--- src/rtl/alu_exec_ctrl_pkg.sv ---
// rtl/alu_exec_ctrl_pkg.sv - op-codes, PSR bit indices, FSM states and op classification
package alu_exec_ctrl_pkg;

  localparam logic [7:0] OP_AND  = 8'h01;
  localparam logic [7:0] OP_OR   = 8'h02;
  localparam logic [7:0] OP_XOR  = 8'h03;
  localparam logic [7:0] OP_ADD  = 8'h05;
  localparam logic [7:0] OP_NOT  = 8'h07;
  localparam logic [7:0] OP_SUB  = 8'h09;
  localparam logic [7:0] OP_CMP  = 8'h0B;
  localparam logic [7:0] OP_MOV  = 8'h0D;
  localparam logic [7:0] OP_LSH  = 8'h84;
  localparam logic [7:0] OP_ASHU = 8'h86;

  localparam int PSR_C = 0;
  localparam int PSR_L = 1;
  localparam int PSR_F = 2;
  localparam int PSR_Z = 3;
  localparam int PSR_N = 4;

  typedef enum logic [1:0] {
    ST_IDLE = 2'd0,
    ST_READ = 2'd1,
    ST_EXEC = 2'd2,
    ST_WB   = 2'd3
  } state_t;

  // Bitwise ops take a zero-extended immediate; everything else sign-extends.
  function automatic logic op_is_logic(input logic [7:0] op);
    return (op == OP_AND) || (op == OP_OR) || (op == OP_XOR);
  endfunction

  // These ops present the source operand on ALU A and the destination on ALU B.
  function automatic logic op_swaps(input logic [7:0] op);
    return (op == OP_CMP) || (op == OP_MOV) || (op == OP_NOT);
  endfunction

  function automatic logic op_writes_reg(input logic [7:0] op);
    return (op == OP_ADD) || (op == OP_SUB) || (op == OP_AND) || (op == OP_OR) ||
           (op == OP_XOR) || (op == OP_LSH) || (op == OP_ASHU) ||
           (op == OP_MOV) || (op == OP_NOT);
  endfunction

  function automatic logic op_writes_psr(input logic [7:0] op);
    return (op == OP_ADD) || (op == OP_SUB) || (op == OP_AND) || (op == OP_OR) ||
           (op == OP_XOR) || (op == OP_CMP) || (op == OP_LSH) || (op == OP_ASHU);
  endfunction

  function automatic logic op_known(input logic [7:0] op);
    return op_writes_reg(op) || (op == OP_CMP);
  endfunction

endpackage

--- src/rtl/alu_exec_ctrl_regfile_16x16.sv ---
// rtl/alu_exec_ctrl_regfile_16x16.sv - general register file, one write port, two read ports, debug read
module regfile_16x16 #(
  parameter int NREGS = 16,
  parameter int DW    = 16,
  localparam int AW   = $clog2(NREGS)
) (
  input  logic          clk,
  input  logic          reset,
  input  logic          we,
  input  logic [AW-1:0] waddr,
  input  logic [DW-1:0] wdata,
  input  logic [AW-1:0] ra_addr,
  output logic [DW-1:0] ra_data,
  input  logic [AW-1:0] rb_addr,
  output logic [DW-1:0] rb_data,
  input  logic [AW-1:0] dbg_addr,
  output logic [DW-1:0] dbg_data
);

  logic [DW-1:0] mem_q [NREGS];

  // Synchronous clear on reset, otherwise a single write per cycle.
  always_ff @(posedge clk) begin
    if (reset) begin
      for (int i = 0; i < NREGS; i++) begin
        mem_q[i] <= '0;
      end
    end else if (we) begin
      mem_q[waddr] <= wdata;
    end
  end

  assign ra_data  = mem_q[ra_addr];
  assign rb_data  = mem_q[rb_addr];
  assign dbg_data = mem_q[dbg_addr];

endmodule

--- src/rtl/alu_exec_ctrl.sv ---
// rtl/alu_exec_ctrl.sv - four-state execution controller around an external 16-bit ALU
module alu_exec_ctrl
  import alu_exec_ctrl_pkg::*;
#(
  parameter int NREGS = 16,
  parameter int DW    = 16,
  localparam int AW   = $clog2(NREGS)
) (
  input  logic          clk,
  input  logic          reset,
  input  logic          inst_valid,
  output logic          inst_ready,
  input  logic [7:0]    inst_op,
  input  logic [AW-1:0] inst_rdest,
  input  logic [AW-1:0] inst_rsrc,
  input  logic [7:0]    inst_imm,
  input  logic          inst_use_imm,
  output logic [DW-1:0] alu_a,
  output logic [DW-1:0] alu_b,
  output logic [7:0]    alu_op,
  input  logic [DW-1:0] alu_result,
  input  logic [4:0]    alu_flags,
  output logic [4:0]    psr,
  output logic          done,
  output logic          illegal_op,
  input  logic [AW-1:0] dbg_addr,
  output logic [DW-1:0] dbg_data
);

  state_t        state_q;
  logic [7:0]    op_q;
  logic [AW-1:0] rdest_q;
  logic [AW-1:0] rsrc_q;
  logic [7:0]    imm_q;
  logic          use_imm_q;
  logic [DW-1:0] opd_dst_q;
  logic [DW-1:0] opd_src_q;
  logic [DW-1:0] res_q;
  logic [4:0]    flags_q;
  logic [4:0]    psr_q;
  logic          done_q;
  logic          ill_q;
  logic          ready_q;

  logic [DW-1:0] rd_data;
  logic [DW-1:0] rs_data;
  logic [DW-1:0] imm_ext;
  logic [DW-1:0] opd_src_d;
  logic          rf_we;

  regfile_16x16 #(.NREGS(NREGS), .DW(DW)) u_regfile (
    .clk      (clk),
    .reset    (reset),
    .we       (rf_we),
    .waddr    (rdest_q),
    .wdata    (res_q),
    .ra_addr  (rdest_q),
    .ra_data  (rd_data),
    .rb_addr  (rsrc_q),
    .rb_data  (rs_data),
    .dbg_addr (dbg_addr),
    .dbg_data (dbg_data)
  );

  // The write lands at the end of WB, so the next READ already sees it.
  assign rf_we = (state_q == ST_WB) && op_writes_reg(op_q);

  // Immediate extension depends on the op class; the source operand picks reg or immediate.
  always_comb begin
    imm_ext = op_is_logic(op_q) ? {{(DW-8){1'b0}}, imm_q} : {{(DW-8){imm_q[7]}}, imm_q};
    opd_src_d = use_imm_q ? imm_ext : rs_data;
  end

  // ALU inputs are only driven during EXEC; some ops present the operands swapped.
  always_comb begin
    alu_a  = '0;
    alu_b  = '0;
    alu_op = '0;
    if (state_q == ST_EXEC) begin
      alu_op = op_q;
      if (op_swaps(op_q)) begin
        alu_a = opd_src_q;
        alu_b = opd_dst_q;
      end else begin
        alu_a = opd_dst_q;
        alu_b = opd_src_q;
      end
    end
  end

  // Main FSM: IDLE -> READ -> EXEC -> WB, with registered handshake and status outputs.
  always_ff @(posedge clk) begin
    if (reset) begin
      state_q   <= ST_IDLE;
      op_q      <= '0;
      rdest_q   <= '0;
      rsrc_q    <= '0;
      imm_q     <= '0;
      use_imm_q <= 1'b0;
      opd_dst_q <= '0;
      opd_src_q <= '0;
      res_q     <= '0;
      flags_q   <= '0;
      psr_q     <= '0;
      done_q    <= 1'b0;
      ill_q     <= 1'b0;
      ready_q   <= 1'b1;
    end else begin
      done_q <= 1'b0;
      ill_q  <= 1'b0;
      case (state_q)
        ST_IDLE: begin
          if (inst_valid) begin
            op_q      <= inst_op;
            rdest_q   <= inst_rdest;
            rsrc_q    <= inst_rsrc;
            imm_q     <= inst_imm;
            use_imm_q <= inst_use_imm;
            ready_q   <= 1'b0;
            state_q   <= ST_READ;
          end
        end
        ST_READ: begin
          opd_dst_q <= rd_data;
          opd_src_q <= opd_src_d;
          state_q   <= ST_EXEC;
        end
        ST_EXEC: begin
          res_q   <= alu_result;
          flags_q <= alu_flags;
          done_q  <= 1'b1;
          ill_q   <= !op_known(op_q);
          state_q <= ST_WB;
        end
        ST_WB: begin
          if (op_writes_psr(op_q)) begin
            psr_q <= flags_q;
          end
          ready_q <= 1'b1;
          state_q <= ST_IDLE;
        end
        default: begin
          ready_q <= 1'b1;
          state_q <= ST_IDLE;
        end
      endcase
    end
  end

  assign inst_ready = ready_q;
  assign psr        = psr_q;
  assign done       = done_q;
  assign illegal_op = ill_q;

endmodule

--- config.mk ---
export PLATFORM = ihp-sg13g2
export DESIGN_NAME = alu_exec_ctrl
export DESIGN_NICKNAME = d
export VERILOG_FILES = /design/src/rtl/alu_exec_ctrl_pkg.sv /design/src/rtl/alu_exec_ctrl_regfile_16x16.sv /design/src/rtl/alu_exec_ctrl.sv
export SDC_FILE = /design/constraint.sdc
export NUM_CORES = 1
export LEC_CHECK = 0
export BUFFER_PORTS_ARGS = -buffer_cell sg13g2_buf_2
export CORE_MARGIN = 25
export CORE_UTILIZATION = 39
export CTS_BUF_LIST = sg13g2_buf_4 sg13g2_buf_8 sg13g2_buf_16
export DETAILED_ROUTE_END_ITERATION = 10
export GPL_ROUTABILITY_DRIVEN = 0
export SLEW_MARGIN = 20
export SYNTH_ARGS = -nofsm -noshare
export SYNTH_HDL_FRONTEND = slang
export SYNTH_SLANG_ARGS = --single-unit
--- constraint.sdc ---
create_clock -name clk -period 1.7 [get_ports clk]
set_clock_uncertainty 0.1 [all_clocks]
set_input_delay 0.085 -clock clk [delete_from_list [all_inputs] [get_ports clk]]
set_output_delay 0.085 -clock clk [all_outputs]
set_load 0.02 [all_outputs]
==> results.md, run 1 <==
Timing:
- The max-fanout violation count came to 0.
- Setup repair after global routing could not meet its margin everywhere.
- Once routing completed, OpenROAD measured the worst setup slack at 42.3 ps.
- The count of endpoints failing setup in the final report is 0.
- In the finished design, the share of the clock period the worst path needs comes to 97.5%.
- The hold violation count in the final report came to 0.
- The slew at the pin with the worst max-slew slack is 332 ps.
- The maximum clock rate is 0.603 GHz.
- The final-report max-slew violation count is 0.
- The routed design could run at a clock period as short as 1660 ps.
- The worst slew margin relative to its limit is 86.8%.

Power:
- Sequential cells account for 54.5% of the total power.
- The static leakage is 3.67 uW.
- The worst-case vdd ir drop is 16400 uV.
- The cell internal power dissipation is 17100 uW.
- The switching component of the power is 3750 uW.
- In this run the power density over the cells is 417 nW/um^2.
- The sum of internal, switching and leakage power is 20800 uW.
- Per report_power, the clock group accounts for 36.0% of the total.
- Combinational logic burns 9.5% of the power.
- The switching part of the total power is 18.0%.

Route:
- The count of nets left with antenna violations once routing finished came out at 0.
- The detailed router put a total of 55700 microns of wire on Metal2.
- The number of search-and-repair iterations in the first detailed-routing pass is 5.
- The number of vias in the routed layout is 20300.
- In the routed design, unresolved DRC markers number 0.
- The total wire length after detailed routing is 109000 microns.
- Dividing the detail-routed wire length by the instance count gives 34.9 microns.
- In this run, the number of DRC markers left after iteration 0 of detailed routing was 1370.
- The routed wire length on Metal3 is 46700 microns.
- The average vias per placed instance is 6.54.
- Wire segments on Metal4 add up to 6230 microns in the final route.

Global routing:
- The global-route congestion overflow total is 0.
- The via count of the first global-routing pass came to 19800.
- The initial antenna violation count was 0.
- The largest net degree at the start of global routing is 9.
- The first global-routing pass estimated 158000 microns of wire.
- For this run, the total global-route usage over all layers was measured as 9.71%.

Yosys:
- The mean post-synth cell area is 17.3 sq um.
- The most used flip-flop cell after synthesis is dfrbpq_1.
- Synthesis produced 2385 cells.
- The count of synthesis-stage warnings from yosys is 1.
- Of the synthesized area, sequential elements account for 41.4%.
- In this run, distinct cell masters in the synthesized netlist total 35.
- The synthesized netlist occupies a cell area of 41200 sq um.
- The flop and latch count out of synthesis is 348.

Floorplanning:
- The initialized floorplan defines 85 standard-cell rows.
- The die covers 141000 sq um.
- The number of well-tap cells placed is 0.
- The number of top-level design ports is 117.
- The die boundary width is 375 microns.
- The total area inside the core boundary comes to 104000 sq um.
- The initial utilization of the core area, before any placement, comes to 39.5%.
- The die extent in y is 375 microns.

Clock tree:
- The register clock-pin slew on the reported worst setup and hold paths is 20 ps.
- The tree built by TritonCTS fans out to 348 sinks.
- The clock tree from TritonCTS is built.
- The clock tree synthesis step divided the H-tree into 3 levels.
- The clock latency reported for the late side of the worst-skew pair is 290 ps.
- The root cell of the clock tree is buf_16.
- Counting the buffers created by CTS gives 53.
- The deepest clock path buffer count is 3.

Worst setup path:
- The worst setup path is captured at a flip-flop.
- The critical path goes through nor2b_2 -> a22oi_1 -> o21ai_1 -> buf_8 -> buf_8 -> nand4_1 -> buf_1 -> mux2_1.
- The largest single stage delay on the critical path is 250 ps.
- Across all register-to-register paths, the minimum setup slack is 40 ps.
- The startpoint type of the worst setup path is a flip-flop.
- The cell that appears most often on the critical path is buf_8.
- The length in cells of the worst reg-to-reg path is 8.
- In this run the critical register-to-register path is captured at u_regfile.mem_q[13][1].
- The startpoint of the worst register-to-register path is op_q[1].
- The maximum net fanout on the critical path is 8.
- The slowest stage of the critical path belongs to the cell nand4_1.
- The critical path required time is 1770 ps.
- The classification of the worst setup path is reg -> reg.
- The data arrival time of the worst path is 1730 ps.

Placement:
- The post-detailed-placement cell area is 45900 sq um.
- The worst setup timing slack at the placement stage is -37.6 ps.
- The post-DP HPWL is 83800 microns.
- In this run, placement finished with an instance count of 2978.
- The count of buffers added on input and output ports is 116.

Layout:
- At the end of the flow, the number of nets in the layout was 3158.
- The finished cells cover 49900 sq um.
- The repair_antennas step left the layout with diodes totalling 0.
- The relative area change from synthesis to final layout is 21.3%.
- The proportion of layout cells with a drive suffix above 1 is 12.3%.
- The final standard cell count with taps included and fillers excluded is 3108.

Worst hold path:
- The startpoint identified for the worst hold timing path is flags_q[1].
- The destination of the worst hold path is flags_q[1].
- The min-delay analysis places its worst path in the category reg -> reg.
- The depth of the worst hold-timing path is 2.

Run status:
- The flow ran to the end, and the final reports show no timing, DRC or antenna violations.

Job:
- The tool flagged a number of max-cap violations equal to 0.
## area by class of cell
class,count,area [sq um]
timing repair buffer,600,6320
fill,5999,54200
clock inverter,1,10.9
inverter,103,582
clock buffer,57,2590
multi-input combinational,1651,20800
tie,348,2530
sequential,348,17100
## critical path: cells and delay by family, from the launching register on
kind	cells	cell delay, ps
buf+inv	3	440
simple gates	2	390
compound gates	2	220
flops	1	210
mux	1	180
## cells by family after synthesis
logic type | share of synthesized area [%]
flip-flops | 41.4
multiplexers | 21.0
AND/OR/NAND/NOR | 17.5
AO/OA/AOI/OAI | 11.8
other | 0.0176
XOR/XNOR | 0.0353
buffers and inverters | 8.24
## layer usage
metal	up-vias	track usage (%)	part of all wire, %
Metal2	9611	24.2	51
Metal4	8	0.480	5.7
Metal3	877	15.1	43
Metal1	9837	-	-
Metal5	-	0	0.031
## registers in the layout, indices dropped and copies added (netlist names), 2 cells and up, named ones only
| name | cells |
|---|---|
| u_regfile.mem_q | 256 |
| opd_dst_q | 16 |
| opd_src_q | 16 |
| res_q | 16 |
| imm_q | 8 |
| op_q | 8 |
| flags_q | 5 |
| psr | 5 |
| rdest_q | 4 |
| rsrc_q | 4 |
| state_q | 2 |
## power groups by stage
stage	sequential, uW	combinational, uW	clock [uW]
CTS	11300	1920	7500
global route	11400	2110	7790
finish	11300	1980	7480
floorplan	11400	1330	0
global placement	11400	1790	0
detailed placement	11400	1830	0
## cell usage after synthesis, types with 2 or more instances
library cell / count / area (sq um)
buf_4: 31 / 450
nand4_1: 26 / 283
nand2_1: 229 / 1660
and3_1: 2 / 25.4
nand3b_1: 2 / 25.4
nand3_1: 176 / 1600
a221oi_1: 11 / 160
buf_2: 90 / 816
o21ai_1: 134 / 1220
nand2b_1: 136 / 1230
nor2b_1: 183 / 1660
and2_1: 14 / 127
nor3_1: 16 / 145
inv_1: 100 / 544
buf_8: 9 / 212
a21o_1: 96 / 1220
mux2_1: 207 / 3760
buf_16: 6 / 272
nor2_1: 30 / 218
a21oi_1: 186 / 1690
buf_1: 146 / 1060
mux4_1: 128 / 4880
nor4_1: 7 / 76.2
dfrbpq_1: 348 / 17000
a22oi_1: 52 / 564
or2_1: 11 / 99.8
## repair_timing
action                     CTS  global route
setup endpoints to repair   54           123
resized for setup            8            49
pin swaps                    1            10
hold buffers                56             0
setup buffers                6            11
hold endpoints to repair    55             0
## through the flow
step                util [%]  hold WS [ps]  setup TNS [ps]
floorplan                  -          90.8               0
global placement        44.1           159            -739
detailed placement      44.1           162            -235
CTS                     47.6           180               0
global route            48.0           187            -870
finish                  48.0           201               0
## how the worst max path moves through the flow
stage          startpoint                      to
6_report          op_q[1]  u_regfile.mem_q[13][1]
5_1_grt           op_q[4]   u_regfile.mem_q[7][5]
4_1_cts        state_q[1]               alu_b[12]
3_5_place_dp      op_q[3]  u_regfile.mem_q[8][11]
3_3_place_gp      op_q[3]  u_regfile.mem_q[8][10]
2_1_floorplan     op_q[1]  u_regfile.mem_q[8][10]
## cell usage in the layout, fill, tap and decap left out, types with 4 or more instances in the layout
cell type,n
mux4_1,128
nor2_1,30
a21o_1,96
tiehi,348
buf_8,40
nor4_2,4
buf_2,201
dfrbpq_1,345
a221oi_1,11
buf_4,40
nor4_1,4
dlygate4sd3_1,56
and2_1,13
inv_1,99
a22oi_1,52
nand4_1,26
buf_1,259
nor2b_1,182
nor3_1,14
buf_16,61
mux2_1,207
nand3_1,176
a21oi_1,175
or2_1,11
nand2b_1,135
nand2_2,6
o21ai_1,134
nand2_1,223
a21oi_2,11
No activity file was read; power rests on OpenSTA's default activity.
==> inputs of run 2 (changes only) <==
Settings changed: CAP_MARGIN from default to 20, CTS_BUF_LIST sg13g2_buf_4 sg13g2_buf_8 sg13g2_buf_16 to sg13g2_buf_2.
==> results.md, run 2 (same netlist as run 1, synthesis figures left out) <==
Run status:
- The run finished, with violations left.
- The checks that failed: fanout limit, setup timing.

Global routing:
- Entering global routing, the biggest net connects 17 pins.
- The global-route wire length before repair is 162000 microns.
- Global routing used 9.97% of the available tracks.
- The via count of the first global-routing pass was 20500.
- The global-route congestion overflow total is 0.
- The initial antenna violation count is 1.

Timing:
- The hold violation count in the final report is 0.
- Derived from the worst setup path, the maximum achievable clock frequency is 0.527 GHz.
- The final-report max-slew violation count is 0.
- The post-route minimum period is 1900 ps.
- The final worst-path setup slack is -198 ps.
- The fraction of the cycle the final worst path needs is 112%.
- The slew at the pin with the worst max-slew slack is 299 ps.
- The setup TNS after final layout is -6020 ps.
- Setup violations remaining at the end of the flow were counted as 58.
- The worst slew margin relative to its limit is 88.1%.
- The max-fanout violation count was 1.
- The worst hold slack across all endpoints is 204 ps.
- Setup repair after global routing could not meet its margin everywhere.

Floorplanning:
- The number of well-tap cells placed is 0.
- The floorplan step set the die height to 375 microns.
- The total area inside the core boundary comes to 104000 sq um.
- Once the floorplan was initialized, standard cells occupied 39.5% of the core.
- The number of top-level design ports is 117.
- The die boundary width is 375 microns.
- After floorplanning, the core was divided into 85 placement rows.
- The total die area is 141000 sq um.

Route:
- The remaining routing DRC violations is 0.
- The number of vias in the routed layout is 21400.
- The total length of routed Metal4 wires is 7440 microns.
- The number of search-and-repair iterations in the first detailed-routing pass is 5.
- After detailed routing, the average wire length per cell comes to 33.6 microns.
- The count of nets left with antenna violations once routing finished came out at 0.
- In the routed layout, each cell is associated on average with a via count of 6.37.
- The routed wire length on Metal3 is 47600 microns.
- The wire length on Metal2 is 57900 microns.
- The first routing iteration left 1505 violations.
- The final layout contains routed wiring with a total length of 113000 microns.

Layout:
- The number of antenna diodes in the final layout is 0.
- The most common library cell in the layout ignoring fill and taps is tiehi.
- The final standard cell count with taps included and fillers excluded is 3362.
- Compared with the post-synthesis result, the final layout area differs by 24.7%.
- Once layout is done, the placed cells without fillers occupy 51300 sq um.
- Counting the fill cells in the layout gives 5992.
- In the final layout, the share of cells above drive strength 1 is 19.6%.
- The number of flip-flops under the largest register name is 256.
- The final layout net count is 3351.
- The top cell types in the final layout, fill and taps aside, are 348 x tiehi, 316 x buf_1, 300 x buf_2.
- The register with the most flip-flops is u_regfile.mem_q.

Worst setup path:
- The critical path required time is 1510 ps.
- The worst setup path is captured at an output port.
- The data arrival time of the worst path is 1710 ps.
- The worst register-to-register path begins at op_q[1].
- The setup check on the worst reg-to-reg path leaves a slack of -40 ps.
- The number of cells on the worst reg-to-reg path is 10.
- In this run the critical register-to-register path is captured at u_regfile.mem_q[8][14].
- The classification of the worst setup path is reg -> out.
- Of all nets on the critical path, the largest fanout is 8.
- STA classifies the critical path startpoint as a flip-flop.

Clock tree:
- The deepest clock path buffer count is 3.
- In this run, CTS created clock tree buffers numbering 100.
- The root cell of the clock tree is buf_2.
- The clock latency reported for the late side of the worst-skew pair is 610 ps.
- The clock tree from TritonCTS is built.
- For this design, the sink count on the clock tree is 348.
- The number of H-tree levels is 4.
- Clock-pin slew was measured on the worst setup and hold paths at 60 ps.

Placement:
- The number of port buffers is 116.
- Counting tap cells, the placed design contains a total of 2978 instances.
- After detailed placement, the total cell area comes to 45900 sq um.
- The post-DP HPWL is 83800 microns.

Power:
- Across the VDD grid, the largest voltage drop is 13300 uV.
- The power per unit of standard cell area is 332 nW/um^2.
- The static leakage is 3.58 uW.

Worst hold path:
- The class of the tightest hold or removal check is reg -> reg.
- The path with the worst hold slack has its endpoint at state_q[0].
- In this run the most critical hold path is launched from state_q[0].
- Along the worst hold path, the cell count comes to 1.

Job:
- The number of maximum-capacitance constraint violations is 0.
[run 2: cell count changes in the layout (fill, tap and decap cells not counted), moves of 8 or more]
cell           delta
inv_1            +46
buf_8            +36
dfrbpq_1        -163
buf_1            +57
a21oi_2           +8
nand2_2           +9
a21oi_1           -8
buf_2            +99
dfrbpq_2        +163
buf_4            +10
dlygate4sd3_1    +56
nand2_1           -9
buf_16           -56
[run 2: critical path, stage by stage, from the launching register on]
cell and delay [ps]:
dfrbpq_2 210, buf_8 80, xnor2_1 110, a21oi_2 90, and3_2 210, buf_8 120, buf_16 80, nand2_1 50
a21oi_1 70, buf_2 120
[run 2: metal layers]
metal / up-vias / global-route usage [%] / share of wire [%]
Metal1: 10300 / - / -
Metal2: 10200 / 25.0 / 51
Metal3: 1000 / 15.3 / 42
Metal4: 10 / 0.604 / 6.6
Metal5: - / 0 / 0.072
[run 2: power breakdown]
group	internal, uW	switching, uW	total, uW
Sequential	11200	96.6	11300
Clock	1400	2270	3670
Combinational	1030	1090	2120
Total	13600	3460	17000
[run 2: through the flow]
| step | setup WS (ps) | util, % | power [uW] |
|---|---|---|---|
| after floorplan | 359 | - | 12700 |
| after global placement | -63.8 | 44.1 | 13200 |
| after detailed placement | -37.6 | 44.1 | 13300 |
| after CTS | -190 | 47.6 | 16900 |
| after global routing | -391 | 49.3 | 17500 |
| final | -198 | 49.3 | 17000 |
[run 2: worst max path at each step]
stage | from | end | slack (ps) | depth (start not counted)
finish | op_q[1] | alu_b[11] | -200 | 9
global route | op_q[1] | alu_a[13] | -390 | 9
CTS | op_q[1] | alu_a[14] | -190 | 9
detailed placement | op_q[3] | u_regfile.mem_q[8][11] | -40 | 8
global placement | op_q[3] | u_regfile.mem_q[8][10] | -60 | 8
floorplan | op_q[1] | u_regfile.mem_q[8][10] | 360 | 10
[run 2: what timing repair did]
item,CTS,global route
gates resized for setup,58,262
setup buffers,18,91
hold buffers,109,3
endpoints found under the setup margin,61,300
pin swaps,9,19
hold endpoints to repair,79,8
[run 2: final cells by class]
class	count	area (sq um)	area share, %
repair buffers	746	8560	16.7
tie cells	348	2530	4.92
inverters	103	581	1.13
flip-flops and latches	348	17300	33.8
clock buffers	113	1030	2.00
clock inverters	53	303	0.591
multi-input cells	1651	21000	40.8
==> inputs of run 3 (changes only) <==
Settings changed: CELL_PAD_IN_SITES_DETAIL_PLACEMENT from default to 1, CELL_PAD_IN_SITES_GLOBAL_PLACEMENT from default to 2, PLACE_DENSITY_LB_ADDON from default to 0.1.
==> results.md, run 3 (same netlist as run 1, synthesis figures left out) <==
Worst setup path:
- Traced cell by cell, the critical path runs through buf_8 -> xnor2_1 -> a21oi_2 -> and3_2 -> buf_16 -> buf_8 -> nand2_2 -> a21oi_2 -> buf_8.
- In this run the critical register-to-register path is launched from op_q[3].
- The endpoint kind of the worst setup timing path is an output port.
- The maximum net fanout on the critical path is 8.
- The startpoint type of the worst setup path is a flip-flop.
- On the critical path the largest part of the delay comes from buffers and inverters.
- The largest incremental delay on the critical path is 200 ps.
- The cell seen most often among critical-path stages is buf_8.
- The data arrival time of the worst path is 1790 ps.
- Data on the critical path is required at its endpoint by 1510 ps.
- The critical path contains buffers and inverters numbering 4 combined.
- The slowest stage of the critical path is the dfrbpq_2 cell.
- The classification of the worst setup path is reg -> out.
- In this run the worst setup path begins at op_q[1].

Route:
- For this block, the initial DRC count from the detailed router was 1275.
- The remaining routing DRC violations is 0.
- The number of nets with antenna violations after routing is 0.
- Wire segments on Metal4 add up to 4760 microns in the final route.
- The routed design has 126000 microns of wire.
- Dividing the detail-routed wire length by the instance count gives 36.9 microns.
- For this block, the via count after detailed routing is 21100.
- The average vias per placed instance is 6.20.
- The routed wire length on Metal3 is 51500 microns.
- For this run, the detailed router's first-pass iteration total came to 5.
- The detailed router put a total of 69400 microns of wire on Metal2.

Clock tree:
- The number of buffers created by CTS is 108.
- Counting along the longest clock path gives a buffer depth of 3.
- The root cell of the clock tree is buf_2.
- Clock-pin slew was measured on the worst setup and hold paths at 60 ps.
- The number of H-tree levels is 4.
- TritonCTS built the clock tree.
- The clock latency reported for the late side of the worst-skew pair is 700 ps.
- For this design, the sink count on the clock tree is 348.

Run status:
- The final reports fail on fanout limit, setup timing.
- The flow ran to the end, but the final reports show violations.

Timing:
- The post-route minimum period is 1980 ps.
- The slew at the pin with the worst max-slew slack is 383 ps.
- Setup repair after global routing could not meet its margin everywhere.
- The fraction of the cycle the final worst path needs is 116%.
- In the post-route analysis, the smallest setup slack over all paths is -275 ps.
- The final-report max-slew violation count was 0.
- The count of endpoints failing setup in the final report is 40.
- The setup TNS after final layout is -7940 ps.
- The worst slew margin relative to its limit is 84.7%.
- The tightest hold path in the finished design has a slack of 158 ps.
- The max-fanout violation count was 1.
- The hold violation count in the final report came to 0.
- The maximum clock rate is 0.506 GHz.

Floorplanning:
- For this configuration, the core starts out at a cell density of 39.5%.
- The die extent in y is 375 microns.
- The flow inserted 0 tap cells.
- The area of the core is 104000 sq um.
- The die boundary width is 375 microns.
- The die covers 141000 sq um.
- The row count is 85.
- 117 I/O pins were placed.

Layout:
- The area growth from synthesis to layout is 26.9%.
- The final layout net count is 3414.
- Counting flops per register, the top entry is u_regfile.mem_q.
- The register with the most flip-flops in the layout has 256 of them.
- The most common library cell in the layout ignoring fill and taps is buf_1.
- Cells with a size suffix above 1 make up 20.7% of the layout.
- The area taken by multi-input logic gates is 21100 sq um.
- Counting the fill cells in the layout gives 6978.
- In the layout the commonest cells are 362 x buf_1, 348 x tiehi, 280 x buf_2.
- The area of all sequential standard cells is 17400 sq um.
- For this run, the share of the core covered by cells in the final layout is 50.2%.

Worst hold path:
- The hold path startpoint is reset.
- The min-delay analysis places its worst path in the category in -> reg.

Job:
- The number of maximum-capacitance constraint violations is 0.

Global routing:
- The largest net degree at the start of global routing is 17.
- The initial antenna violation count is 1.
- The total routing usage reported by global routing is 11.3%.
- The first global-routing pass estimated 180000 microns of wire.
- The global-route congestion overflow total is 0.
- The via count of the first global-routing pass is 21800.

Power:
- Dividing total power by cell area gives a power density of 329 nW/um^2.
- The worst-case vdd ir drop is 5230 uV.
- The static leakage is 3.24 uW.

Placement:
- Once detailed placement completed, the half-perimeter wirelength came to 94600 microns.
- The number of port buffers is 116.
run 3: repair_timing:
item,in CTS,in global routing
hold buffers,115,0
pin swaps,20,23
resized for setup,205,183
setup buffers,59,81
endpoints found under the hold margin,139,0
cloned,0,0
endpoints found under the setup margin,87,232
run 3: worst min-delay path: stages:
cell and delay [ps]:
dlygate4sd3_1 350, buf_2 130, buf_2 160, buf_1 130, a21oi_1 40
run 3: where the power goes:
part / total (uW) / switching (uW) / internal (uW)
combinational: 2210 / 1140 / 1070
clock: 3710 / 2330 / 1380
sequential: 11300 / 114 / 11200
total: 17200 / 3580 / 13600
run 3: final timing paths:
path | slack (ps) | depth (start not counted) | to
min reg2reg | 200 | 2 | flags_q[2]
max reg2reg | 10 | 10 | u_regfile.mem_q[9][4]
max | -280 | 9 | alu_a[10]
min | 160 | 5 | use_imm_q
run 3: cell type report:
cell class / count / area share [%]
Tie cell: 348 / 4.83
Antenna cell: 1 / 0.0104
Clock inverter: 39 / 0.445
Clock buffer: 113 / 1.96
Sequential cell: 348 / 33.2
Inverter: 103 / 1.11
Timing Repair Buffer: 801 / 18.1
Multi-Input combinational cell: 1651 / 40.3
run 3: metal layers:
layer | part of all wire (%) | track usage (%)
Metal3 | 41 | 17.0
Metal4 | 3.8 | 0.397
Metal5 | 0.038 | 0
Metal2 | 55 | 29.1
run 3: metrics by stage:
step / setup WS (ps) / cell area, sq um / power, uW / cells
2_1_floorplan: 359 / 43700 / 12700 / 2732
3_3_place_gp: -77.6 / 46200 / 13300 / 3000
3_5_place_dp: -124 / 46200 / 13300 / 3001
4_1_cts: -304 / 50700 / 17100 / 3326
5_1_grt: -483 / 52200 / 17800 / 3403
6_report: -275 / 52200 / 17200 / 3404
